## src/rtl/rf_arb_pkg.sv

```systemverilog
// Shared constants and the issue-register layout for the register-file port arbiter.
// Widths here fix the default AW/DW of rf_port_arb; DW must stay 16 (two byte lanes).
package rf_arb_pkg;

    localparam int RF_AW = 4;
    localparam int RF_DW = 16;

    localparam int REQ_WB = 0;
    localparam int REQ_LD = 1;

    localparam logic OP_RD = 1'b0;
    localparam logic OP_WR = 1'b1;

    localparam logic [1:0] BEN_NONE = 2'b00;
    localparam logic [1:0] BEN_LO   = 2'b01;
    localparam logic [1:0] BEN_HI   = 2'b10;
    localparam logic [1:0] BEN_WORD = 2'b11;

    typedef struct packed {
        logic             valid;
        logic             owner;
        logic             we;
        logic [RF_AW-1:0] sel;
        logic [RF_DW-1:0] wdata;
        logic [1:0]       ben;
    } iss_t;

    function automatic logic [1:0] owner_onehot(input logic owner);
        return owner ? 2'b10 : 2'b01;
    endfunction

endpackage

```

## src/rtl/rf_port_arb_if.sv

```systemverilog
// Requester-side and port-B handshake bundle of the register-file port arbiter.
// master = requesters / datapath, slave = arbiter.
interface rf_port_arb_if #(
    parameter int AW = 4,
    parameter int DW = 16
);
    logic [1:0]    req;
    logic [1:0]    we;
    logic [AW-1:0] sel0;
    logic [AW-1:0] sel1;
    logic [DW-1:0] wdata0;
    logic [DW-1:0] wdata1;
    logic [1:0]    ben0;
    logic [1:0]    ben1;
    logic [1:0]    gnt;
    logic [DW-1:0] rdata;
    logic [1:0]    rvalid;
    logic          b_req;
    logic [AW-1:0] b_sel;
    logic          b_stall;

    modport master (
        output req, we, sel0, sel1, wdata0, wdata1, ben0, ben1, b_req, b_sel,
        input  gnt, rdata, rvalid, b_stall
    );

    modport slave (
        input  req, we, sel0, sel1, wdata0, wdata1, ben0, ben1, b_req, b_sel,
        output gnt, rdata, rvalid, b_stall
    );

endinterface

```

## src/rtl/rr_arb2.sv

```systemverilog
// Two-way round-robin picker; combinational winner, pointer flop updates on contest only.
// A lone eligible requester wins without disturbing the pointer.
module rr_arb2
    import rf_arb_pkg::*;
(
    input  logic       clk,
    input  logic       reset,
    input  logic [1:0] eligible,
    output logic [1:0] winner,
    output logic       ptr_nxt
);

    // Index of the requester that wins the next two-way contest.
    logic ptr_q;
    logic ptr_d;

    always_comb begin
        winner = 2'b00;
        ptr_d  = ptr_q;
        if (eligible[REQ_WB] && eligible[REQ_LD]) begin
            winner = owner_onehot(ptr_q);
            ptr_d  = ~ptr_q;
        end else begin
            winner = eligible;
        end
    end

    assign ptr_nxt = ptr_d;

    always_ff @(posedge clk) begin
        if (reset) begin
            ptr_q <= 1'b0;
        end else begin
            ptr_q <= ptr_d;
        end
    end

endmodule

```

## src/rtl/rf_port_arb.sv

```systemverilog
// Shares register-file port A between ALU writeback and load/IO; guards port B against same-cycle writes.
// Grant one cycle after req, read data/rvalid one cycle after grant; requesters hold req until gnt.
module rf_port_arb
    import rf_arb_pkg::*;
#(
    parameter int AW = RF_AW,
    parameter int DW = RF_DW
)(
    input  logic          clk,
    input  logic          reset,
    rf_port_arb_if.slave  bus,
    output logic [AW-1:0] rf_selA,
    output logic [AW-1:0] rf_selB,
    output logic [DW-1:0] rf_dataIn,
    output logic [1:0]    rf_enable,
    input  logic [DW-1:0] rf_dataOutA
);

    iss_t          iss_q;
    iss_t          iss_d;
    logic [AW-1:0] sel_a_q;
    logic [AW-1:0] sel_a_d;
    logic [DW-1:0] rdata_q;
    logic [DW-1:0] rdata_d;
    logic [1:0]    rvalid_q;
    logic [1:0]    rvalid_d;

    logic [1:0]    gnt;
    logic [1:0]    eligible;
    logic [1:0]    winner;
    logic          ptr_unused;
    logic          rd_cyc;
    logic          wr_cyc;

    assign gnt      = iss_q.valid ? owner_onehot(iss_q.owner) : 2'b00;
    // A requester being granted this cycle still shows req; exclude it so it is not granted twice.
    assign eligible = bus.req & ~gnt;

    rr_arb2 u_rr_arb2 (
        .clk      (clk),
        .reset    (reset),
        .eligible (eligible),
        .winner   (winner),
        .ptr_nxt  (ptr_unused)
    );

    always_comb begin
        iss_d   = '0;
        sel_a_d = sel_a_q;
        if (winner[REQ_WB]) begin
            iss_d.valid = 1'b1;
            iss_d.owner = 1'(REQ_WB);
            iss_d.we    = bus.we[REQ_WB];
            iss_d.sel   = bus.sel0;
            iss_d.wdata = bus.wdata0;
            iss_d.ben   = bus.ben0;
        end else if (winner[REQ_LD]) begin
            iss_d.valid = 1'b1;
            iss_d.owner = 1'(REQ_LD);
            iss_d.we    = bus.we[REQ_LD];
            iss_d.sel   = bus.sel1;
            iss_d.wdata = bus.wdata1;
            iss_d.ben   = bus.ben1;
        end
        // Port A address is held across idle cycles.
        if (iss_d.valid) begin
            sel_a_d = iss_d.sel;
        end
    end

    assign rd_cyc = iss_q.valid && (iss_q.we == OP_RD);
    assign wr_cyc = iss_q.valid && (iss_q.we == OP_WR);

    always_comb begin
        rvalid_d = 2'b00;
        rdata_d  = rdata_q;
        if (rd_cyc) begin
            rvalid_d = gnt;
            rdata_d  = rf_dataOutA;
        end
    end

    always_ff @(posedge clk) begin
        if (reset) begin
            iss_q    <= '0;
            sel_a_q  <= '0;
            rdata_q  <= '0;
            rvalid_q <= 2'b00;
        end else begin
            iss_q    <= iss_d;
            sel_a_q  <= sel_a_d;
            rdata_q  <= rdata_d;
            rvalid_q <= rvalid_d;
        end
    end

    assign rf_selA   = sel_a_q;
    assign rf_selB   = bus.b_sel;
    assign rf_dataIn = iss_q.wdata;
    assign rf_enable = wr_cyc ? iss_q.ben : BEN_NONE;

    assign bus.gnt    = gnt;
    assign bus.rdata  = rdata_q;
    assign bus.rvalid = rvalid_q;
    // A zero-enable write never touches the file, so it cannot corrupt a port B read.
    assign bus.b_stall = bus.b_req && wr_cyc && (iss_q.ben != BEN_NONE) && (iss_q.sel == bus.b_sel);

endmodule

```

## src/flat_wrapper.sv

```systemverilog
// flat-port wrapper written by rule: the top's interface ports become plain ports
module rf_port_arb_flat import rf_arb_pkg::*;
#(
    parameter int AW = RF_AW,
    parameter int DW = RF_DW
)
  (clk, reset, rf_selA, rf_selB, rf_dataIn, rf_enable, rf_dataOutA, bus_req, bus_we, bus_sel0, bus_sel1, bus_wdata0, bus_wdata1, bus_ben0, bus_ben1, bus_b_req, bus_b_sel, bus_gnt, bus_rdata, bus_rvalid, bus_b_stall);
  rf_port_arb_if #(.AW(AW), .DW(DW)) bus_i ();
  input  logic clk;
  input  logic reset;
  output logic [AW-1:0] rf_selA;
  output logic [AW-1:0] rf_selB;
  output logic [DW-1:0] rf_dataIn;
  output logic [1:0] rf_enable;
  input  logic [DW-1:0] rf_dataOutA;
  input wire logic [$bits(bus_i.req)-1:0] bus_req;
  input wire logic [$bits(bus_i.we)-1:0] bus_we;
  input wire logic [$bits(bus_i.sel0)-1:0] bus_sel0;
  input wire logic [$bits(bus_i.sel1)-1:0] bus_sel1;
  input wire logic [$bits(bus_i.wdata0)-1:0] bus_wdata0;
  input wire logic [$bits(bus_i.wdata1)-1:0] bus_wdata1;
  input wire logic [$bits(bus_i.ben0)-1:0] bus_ben0;
  input wire logic [$bits(bus_i.ben1)-1:0] bus_ben1;
  input wire logic [$bits(bus_i.b_req)-1:0] bus_b_req;
  input wire logic [$bits(bus_i.b_sel)-1:0] bus_b_sel;
  output wire logic [$bits(bus_i.gnt)-1:0] bus_gnt;
  output wire logic [$bits(bus_i.rdata)-1:0] bus_rdata;
  output wire logic [$bits(bus_i.rvalid)-1:0] bus_rvalid;
  output wire logic [$bits(bus_i.b_stall)-1:0] bus_b_stall;
  assign bus_i.req = bus_req;
  assign bus_i.we = bus_we;
  assign bus_i.sel0 = bus_sel0;
  assign bus_i.sel1 = bus_sel1;
  assign bus_i.wdata0 = bus_wdata0;
  assign bus_i.wdata1 = bus_wdata1;
  assign bus_i.ben0 = bus_ben0;
  assign bus_i.ben1 = bus_ben1;
  assign bus_i.b_req = bus_b_req;
  assign bus_i.b_sel = bus_b_sel;
  assign bus_gnt = bus_i.gnt;
  assign bus_rdata = bus_i.rdata;
  assign bus_rvalid = bus_i.rvalid;
  assign bus_b_stall = bus_i.b_stall;
  rf_port_arb #(.AW(AW), .DW(DW)) u_core (.clk(clk), .reset(reset), .bus(bus_i), .rf_selA(rf_selA), .rf_selB(rf_selB), .rf_dataIn(rf_dataIn), .rf_enable(rf_enable), .rf_dataOutA(rf_dataOutA));
endmodule
```

## config.mk

```make
export PLATFORM = asap7
export DESIGN_NAME = rf_port_arb_flat
export DESIGN_NICKNAME = d
export VERILOG_FILES = /design/src/rtl/rf_arb_pkg.sv /design/src/rtl/rf_port_arb_if.sv /design/src/rtl/rr_arb2.sv /design/src/rtl/rf_port_arb.sv /design/src/flat_wrapper.sv
export SDC_FILE = /design/constraint.sdc
export NUM_CORES = 1
export LEC_CHECK = 0
export ABC_AREA = 1
export BUFFER_PORTS_ARGS = -buffer_cell BUFx4_ASAP7_75t_R
export CAP_MARGIN = 20
export CORE_MARGIN = 0.75
export CORE_UTILIZATION = 42
export CORNER = TC
export DETAILED_ROUTE_END_ITERATION = 12
export MAX_ROUTING_LAYER = M5
export PLACE_DENSITY = 0.75
export SLEW_MARGIN = 20
export SYNTH_ARGS = -nofsm -noshare
export SYNTH_HDL_FRONTEND = slang
export SYNTH_SLANG_ARGS = --single-unit
```

## constraint.sdc

```tcl
# times in ps, capacitances in fF
create_clock -name clk -period 255 [get_ports clk]
set_clock_uncertainty 10 [all_clocks]
set_input_delay 12.75 -clock clk [delete_from_list [all_inputs] [get_ports clk]]
set_output_delay 12.75 -clock clk [all_outputs]
set_load 10 [all_outputs]
```

# [Word level (Yosys, flattened, before mapping)]
# Index checks and enable logic that the tools add are counted.
[op_classes] n_eq_ne=1 muxes=7 bitwise=5 n_reduce_logical=9
[op_table] operator="two-way mux 25 bit" n=2
[op_table] operator="two-way mux 2 bit" n=5
[op_table] operator="logical AND 1 bit" n=6
[op_table] operator="== test 4 bit" n=1
[op_table] operator="OR reduction 2 bit" n=2
[op_table] operator="NOT 1 bit" n=3
[op_table] operator="AND 2 bit" n=1
[op_table] operator="NOT 2 bit" n=1
[op_table] operator="nonzero test 2 bit" n=1
[word_totals] ff_bits=48 in_bits=71 wordCells=32

# [Depth between registers and ports, before layout]
# Gate-level depths: netlist (run 1).
[depth] ltp_word=8 ltp_mapped=8

# [Hierarchy]
# A second synthesis (run 1) with hierarchy kept.
[hier_totals] cells_unflattened=289 area_unflattened_um2=33.315
[modules_own_cells] mod="rf_port_arb" instances=1 cells_each=279 area_each_um2=32.178 seq_area_each_um2=13.705
[modules_own_cells] mod="rr_arb2" instances=1 cells_each=10 area_each_um2=1.137 seq_area_each_um2=0.292

# [Least setup slack after synthesis (run 1)]
# OpenSTA, ideal clock, no wires.
[synth_path] path_type="reg-to-reg" startpoint="register u_core.iss_q[23] (netlist bit)" endpoint="register u_core.iss_q, in the netlist u_core.rf_dataIn[10]" setup_time_ps=21.5 arrival_time_ps=215.5 t_required_ps=223.5 path_slack_ps=8.0 stages_incl_launch_ff=8 path_buffers=1 cell_sequence="DFFHQNx1 INVx1 OAI21x1 OAI21x1 INVx5 BUFx12f NAND2x1 AOI21x1"
[synth_between] elab_chain_cells=8
[synth_rtl] element="start: declaration" line="rf_port_arb.sv:19" text="iss_t iss_q;"
[synth_rtl] element="start signal: assignment" line="rf_port_arb.sv:90" text="iss_q <= iss_d;"
[synth_rtl] element="two-way mux 2 bit *" line="rf_arb_pkg.sv:29" text="return owner ? 2'b10 : 2'b01;"
[synth_rtl] element="two-way mux 2 bit *" line="rf_port_arb.sv:35" text="assign gnt = iss_q.valid ? owner_onehot(iss_q.owner) : 2'b00;"
[synth_rtl] element="NOT 2 bit *" line="rf_port_arb.sv:37" text="assign eligible = bus.req & ~gnt;"
[synth_rtl] element="AND 2 bit *" line="rf_port_arb.sv:37"
[synth_rtl] element="logical AND 1 bit" line="rr_arb2.sv:20" text="if (eligible[REQ_WB] && eligible[REQ_LD]) begin"
[synth_rtl] element="two-way mux 2 bit *" line="rr_arb2.sv:20"
[synth_rtl] element="two-way mux 25 bit" line="rf_port_arb.sv:57" text="end else if (winner[REQ_LD]) begin"
[synth_rtl] element="two-way mux 25 bit *" line="rf_port_arb.sv:50" text="if (winner[REQ_WB]) begin"
# Every way passes the cells marked *; elsewhere a longest branch is shown, timed or not.
# A chain may end at the register's enable or synchronous reset.

# [Worst setup path in the final report (run 1)]
[layout_path] startpoint="register u_core.iss_q[18] (netlist bit)" endpoint="output bus_b_stall"
[layout_between] elab_chain_cells=2
[layout_rtl] element="== test 4 bit" line="rf_port_arb.sv:106" text="assign bus.b_stall = bus.b_req && wr_cyc && (iss_q.ben != BEN_NONE) && (iss_q.sel == bus.b_sel);"
[layout_rtl] element="logical AND 1 bit" line="rf_port_arb.sv:106"
[layout_rtl] element="end: declaration" line="flat_wrapper.sv:29" text="output wire logic [$bits(bus_i.b_stall)-1:0] bus_b_stall;"
# Every way passes these cells.

==> impl_results.md, run 1 <==
- # DRC: 0
- Total area of sequential cells: 14.01 um^2
- Most used cell, CP: AND3x1
- Synth async-reset ratio: 0%
- #FFs+latches synth: 48
- Most common cell in the synthesized netlist: INVx1
- Area leader, netlist: DFFHQNx1
- Hold Crit Start: bus_wdata1[11]
- R2R depth: 8
- Cell count after synthesis: 276
- Top_reg_cell synth: DFFHQNx1
- Vias in the first global route: 3113
- Initial Util: 43.16%
- Outcome: finished with violations
- Fill cells: 357
- Slowest CP cell: DFFHQNx1
- First-pass GRT wire length: 1307 um
- Avg Vias per Cell: 5.254
- Largest net degree at the start of global routing: 20
- CP Capture Type: primary output
- Finished Layout Cells: 582
- Pre-CTS setup slack: 6.402 ps
- Row cnt: 32
- Core area: 76.52 um^2
- Worst path bufs/invs: 1
- Hpwl dp: 530.1 um
- Inserted Clock Buffers: 5
- Slew Viols, Final: 0
- Worst-margin pin slew: 137.2 ps
- Critical Path Start Type: flop
- FF-to-FF Start: u_core.iss_q[24]$_SDFF_PP0_
- HP Class: in -> reg
- Worst EP arrival: 234 ps
- Sequential fraction of the synthesis area: 42.38%
- TNS Setup: -1.707 ps
- Period utilisation layout: 100.7%
- Reg2reg setup slack: 1 ps
- Fin worst setup slack: -1.707 ps
- CP delay by family, top: flip-flops
- M4 WL: 59 um
- Die Area: 107.5 um^2
- Die X: 10.37 um
- Unrepaired setup endpoints after global routing: true
- Area of the multi-input gates: 13.87 um^2
- Clk buf depth: 2
- H-tree depth: 2
- DRT iter0 DRCs: 8
- Leading cell types by count after synthesis: INVx1, DFFHQNx1, NAND2x1
- Clock latency on the worst-skew pair: 56 ps
- PwrDens: 10580 nW/um^2
- Die Height: 10.37 um
- M3 WL: 418 um
- Slew HR: 57.12%
- Violated checks: negative setup slack
- Mapped Area: 33.02 um^2
- Worst EP required: 232 ps
- GRT Residual Overflow: 0
- Min cycle time layout: 256.7 ps
- Gpl congestion: 0.5551
- Placed cell count: 436
- Cell Chain, Critical Path: XOR2x2 > AND3x1 > AND3x1 > BUFx6f
- Wl on M2: 300 um
- Clk slew on worst S/H paths: 45 ps
- Maximum vdd drop: 2.898 mV
- R2r endpoint: u_core.rf_selA[3]$_SDFFE_PP0P_
- Antenna cells: 0
- Final total power: 0.5929 mW
- Wire per inst: 1.430 um
- Final wirelength: 832 um
- Worst Hold End: u_core.rf_dataIn[11]$_SDFF_PP0_
- Critical Path Max Stage Delay: 60 ps
- CTS tree: done
- Hold Crit Depth: 5
- Ys Warns: 1
- Count of different cell masters after synthesis: 20
- Final setup fails: 1
- Mean Syn Cell Area: 0.1197 um^2
- Share of cells above drive strength 1: 61.00%
- Detailed-route via count: 3058
- Total GRT Usage: 11.96%
- Detail Route Antenna Nets: 0
- Top Metal Used: M5
- Fin. Hold Viols: 0
- Leakage: 52.53 nW
- Post-synth top area share: 42.38%
- Buffers added on ports: 117
- IO Pins: 118
- Crit Path Max Fanout: 1
- Top post-synthesis cells by area: DFFHQNx1, NAND2x1, OA21x2
- Clock root buffer: BUFx2
- First-pass detailed-route iteration total: 2
- Crit Path Class: reg -> out
- Fmax: 3896 MHz
- Number of max-cap violations: 0
- Area Growth Syn to Fin: 69.67%
- Final Net Count: 588
- Mapped Nets: 347
- Clk sinks: 48
==> per-stage QoR <==
| step | hold slack (ps) | area, um^2 | util [%] |
|---|---|---|---|
| floorplan | 11.87 | 33.02 | - |
| global placement | 37.55 | 45.14 | 58.99 |
| detailed placement | 37.70 | 45.14 | 58.99 |
| CTS | -29.95 | 53.30 | 69.66 |
| global route | 0.3774 | 56.03 | 73.23 |
| finish | 3.824 | 56.03 | 73.23 |
==> worst max-delay path by stage <==
stage | startpoint | endpoint | slack [ps] | cells after the start
finish | u_core.iss_q[18]$_SDFF_PP0_ | bus_b_stall | -2 | 4
global route | u_core.iss_q[24]$_SDFF_PP0_ | bus_b_stall | -11 | 4
CTS | u_core.iss_q[18]$_SDFF_PP0_ | bus_b_stall | -2 | 4
detailed placement | u_core.iss_q[24]$_SDFF_PP0_ | u_core.rf_selA[0]$_SDFFE_PP0P_ | 6 | 7
global placement | u_core.iss_q[24]$_SDFF_PP0_ | u_core.rf_selA[0]$_SDFFE_PP0P_ | 11 | 7
floorplan | u_core.iss_q[23]$_SDFF_PP0_ | u_core.rf_dataIn[10]$_SDFF_PP0_ | 8 | 7
==> cell families (layout without fill, tap and decap cells) <==
logic type	count (synthesis)	in the layout	synth area share [%]
flops	48	48	42.38
compound gates	66	66	21.46
simple gates	72	72	19.07
buf+inv	87	329	15.63
xor+xnor	3	3	1.457
==> repair_timing <==
| action | CTS | global route |
|---|---|---|
| gates resized for setup | 3 | 2 |
| cloned | 0 | 1 |
| hold buffers | 102 | 33 |
| pin swaps | 1 | 1 |
| setup buffers | 1 | 2 |
| hold endpoints to repair | 44 | 24 |
| endpoints found under the setup margin | 3 | 30 |
==> worst min-delay path, stage by stage <==
cell	delay [ps]
BUFx2	15
BUFx4	24
BUFx2	18
NAND2x1	12
AOI21x1	9
==> placed cells by master, fill, tap and decap left out, drive strengths merged <==
cell / netlist / routed
AND2: 3 / 3
NAND2: 39 / 39
OAI21: 4 / 4
AND3: 5 / 5
DFFHQN: 48 / 48
AO21: 5 / 5
OR3: 1 / 1
BUF: 29 / 269
NOR2: 23 / 23
OA21: 32 / 32
OA211: 1 / 1
OR2: 1 / 1
AOI21: 24 / 24
XOR2: 1 / 1
XNOR2: 2 / 2
INV: 58 / 60
==> sequential cells by signal (all words and copies together), names as in the netlist <==
signal,cells
u_core.u_rr_arb2.ptr_q,1
u_core.bus.rdata,16
u_core.iss_q,9
u_core.bus.rvalid,2
u_core.rf_dataIn,16
u_core.rf_selA,4
==> per-layer routing <==
| metal | up-vias | global-route usage (%) |
|---|---|---|
| M1 | 1295 | - |
| M2 | 1510 | 17.95 |
| M3 | 175 | 19.40 |
| M4 | 78 | 3.126 |
| M5 | 0 | 4.230 |
| M6 | 0 | - |
| M7 | - | - |
==> area by class of cell <==
cell class	count	share of cell area [%]
well taps	64	3.331
clock buffers	7	1.067
inverters	58	4.840
repair inverters	1	0.1301
multi-input cells	141	24.75
flip-flops and latches	48	25.01
repair buffers	262	40.75
clock inverters	1	0.1301
==> report_power, final <==
group	internal, mW	switching (mW)	total (mW)
Clock	0.0360	0.0728	0.109
Sequential	0.243	0.00645	0.249
Combinational	0.109	0.126	0.235
Note: power is estimated with default switching activity, not from simulation.
==> run 2: changes to the inputs <==
--- a/config.mk
+++ b/config.mk
@@ -14,6 +14,7 @@
 export DETAILED_ROUTE_END_ITERATION = 12
 export MAX_ROUTING_LAYER = M5
 export PLACE_DENSITY = 0.75
+export RECOVER_POWER = 50
 export SLEW_MARGIN = 20
 export SYNTH_ARGS = -nofsm -noshare
 export SYNTH_HDL_FRONTEND = slang
==> run 2 against run 1 <==
  * The flow still finishes with violations (negative setup slack)
  * Flip-flop and latch count is the same
  * Via count increased by 0.16%
  * Register-to-register slack hardly changed
  * Wire length rose by 0.12%
  * Sequential power about the same
  * Final cell count unchanged
  * Worst setup slack barely moved
  * Clock power barely moved
  * Combinational power is 2% lower
  * Final area fell by 1.2%
  * Utilization down 0.91 points
  * Critical endpoint unchanged
  * Largest power group unchanged
==> impl_results.md, run 2 (synthesized netlist as in run 1, its figures left out) <==
- Unrepaired setup endpoints after global routing: true
- Slew HR: 57.28% (+0.15 points)
- First-pass detailed-route iteration total: 2 (unchanged)
- H-tree depth: 2 (unchanged)
- Critical Path Start Type: flop
- Fin worst setup slack: -1.706 ps (+0.0005000 ps)
- Fin. Hold Viols: 0 (unchanged)
- Min cycle time layout: 256.7 ps (-0.0005000 ps)
- Clock share of power: 18.5% (+0.2 points)
- Fill cells: 373 (+4.5%)
- First-pass GRT wire length: 1307 um (unchanged)
- Crit Path Max Fanout: 1 (unchanged)
- TNS Setup: -1.706 ps (+0.0005000 ps)
- Placed cell count: 436 (unchanged)
- Core area: 76.52 um^2 (unchanged)
- Die X: 10.37 um (unchanged)
- Final total power: 0.5884 mW (-0.76%)
- Area Growth Syn to Fin: 67.55%
- Final wirelength: 833 um (+0.12%)
- Flop pwr share: 42.4% (+0.4 points)
- Sw Share: 34.91% (+0.29 points)
- Number of max-cap violations: 0 (unchanged)
- Detailed-route via count: 3063 (+0.16%)
- DRT iter0 DRCs: 13 (+5)
- Worst-margin pin slew: 136.7 ps (-0.4855 ps)
- Wire per inst: 1.431 um (+0.12%)
- PwrDens: 10630 nW/um^2 (+0.49%)
- Maximum vdd drop: 2.888 mV (-0.34%)
- Buffers added on ports: 117 (unchanged)
- Area of the multi-input gates: 13.87 um^2 (unchanged)
- Initial Util: 43.16% (unchanged)
- Combinational share of power: 39.1% (-0.5 points)
- HP Class: in -> reg
- Total GRT Usage: 11.96% (unchanged)
- Gpl congestion: 0.5551 (unchanged)
- CTS tree: done
- Final Net Count: 588 (unchanged)
- Slew Viols, Final: 0 (unchanged)
- Clk buf depth: 2 (unchanged)
- Antenna cells: 0 (unchanged)
- Most common cell after layout, fill and taps aside: BUFx2
- Finished Layout Cells: 582 (unchanged)
- Power Internal: 0.3829 mW (-1.2%)
- Reg2reg setup slack: 1 ps (about the same)
- Worst EP required: 232 ps (about the same)
- IO Pins: 118 (unchanged)
- Final setup fails: 1 (unchanged)
- Cell Area, Placed: 45.14 um^2 (unchanged)
- Period utilisation layout: 100.7% (about the same)
- Detail Route Antenna Nets: 0 (unchanged)
- CP Capture Type: primary output
- Crit Path Class: reg -> out
- Hpwl dp: 530.1 um (unchanged)
- Clk slew on worst S/H paths: 45 ps (about the same)
- Outcome: finished with violations
- Leakage: 50.84 nW (-3.2%)
- Most frequent cells in the layout: BUFx2, BUFx4, INVx1
- # DRC: 0 (unchanged)
- Die Area: 107.5 um^2 (unchanged)
- Clock latency on the worst-skew pair: 56 ps (about the same)
- Vias in the first global route: 3113 (unchanged)
- Share of cells above drive strength 1: 61.00% (unchanged)
- Core Util, Final: 72.31% (-0.91 points)
- Fmax: 3896 MHz (unchanged)
- GRT Residual Overflow: 0 (unchanged)
- Inserted Clock Buffers: 5 (unchanged)
- Design area: 55.33 um^2 (-1.2%)
- Die Height: 10.37 um (unchanged)
- WHS: 3.721 ps (-0.1037 ps)
- Switch Pwr: 0.2054 mW (about the same)
- Avg Vias per Cell: 5.263 (+0.16%)
- Row cnt: 32 (unchanged)
- Worst EP arrival: 234 ps (about the same)
- Pre-CTS setup slack: 6.402 ps (unchanged)
- Largest net degree at the start of global routing: 20 (unchanged)
- Total area of sequential cells: 14.01 um^2 (unchanged)
- Clk sinks: 48 (unchanged)
- Violated checks: negative setup slack
- Clock root buffer: BUFx2
run 2: cell types whose count changed in the layout (fill, tap and decap cells not counted):
cell,change
BUFx2,+24
BUFx4,-24
run 2: final cells by class:
| type | instances | area share, % |
|---|---|---|
| Timing Repair Buffer | 262 | 40.00 |
| Sequential cell | 48 | 25.32 |
| Multi-Input combinational cell | 141 | 25.06 |
| Inverter | 58 | 4.901 |
| Tap cell | 64 | 3.373 |
| Clock buffer | 7 | 1.080 |
| Clock inverter | 1 | 0.1318 |
| Timing Repair inverter | 1 | 0.1318 |
run 2: routing by layer:
| metal | global-route usage, % | vias to the layer above | routed length, um |
|---|---|---|---|
| M1 | - | 1295 | - |
| M2 | 17.95 | 1509 | 300 |
| M3 | 19.40 | 181 | 418 |
| M4 | 3.126 | 78 | 60 |
| M5 | 4.230 | 0 | 54 |
| M6 | - | 0 | 0 |
| M7 | - | - | 0 |
run 2: worst max-delay path, cell delays in order (launching register included):
cell	delay (ps)
DFFHQNx1	60
XOR2x2	36
AND3x1	25
AND3x1	29
BUFx6f	25
run 2: timing repair:
action,in CTS,in global routing
setup buffers,1,2
endpoints found under the hold margin,44,24
hold buffers,102,33
setup endpoints to repair,3,30
pin swaps,1,1
resized for setup,3,2
gates cloned,0,1
run 2: power by group through the flow:
| stage | logic (mW) | registers [mW] | clock network (mW) |
|---|---|---|---|
| after floorplan | 0.139 | 0.258 | 0 |
| after global placement | 0.195 | 0.260 | 0 |
| after detailed placement | 0.196 | 0.260 | 0 |
| after CTS | 0.223 | 0.249 | 0.111 |
| after global routing | 0.238 | 0.250 | 0.116 |
| final | 0.230 | 0.249 | 0.109 |
run 2: path summary, 6_finish.rpt:
kind / from / depth (start not counted) / end
worst min register to register: u_core.rf_selA[3]$_SDFFE_PP0P_ / 2 / u_core.rf_selA[3]$_SDFFE_PP0P_
worst min-delay path: bus_wdata1[11] / 5 / u_core.rf_dataIn[11]$_SDFF_PP0_
worst max register to register: u_core.iss_q[24]$_SDFF_PP0_ / 8 / u_core.rf_selA[3]$_SDFFE_PP0P_
worst max-delay path: u_core.iss_q[18]$_SDFF_PP0_ / 4 / bus_b_stall
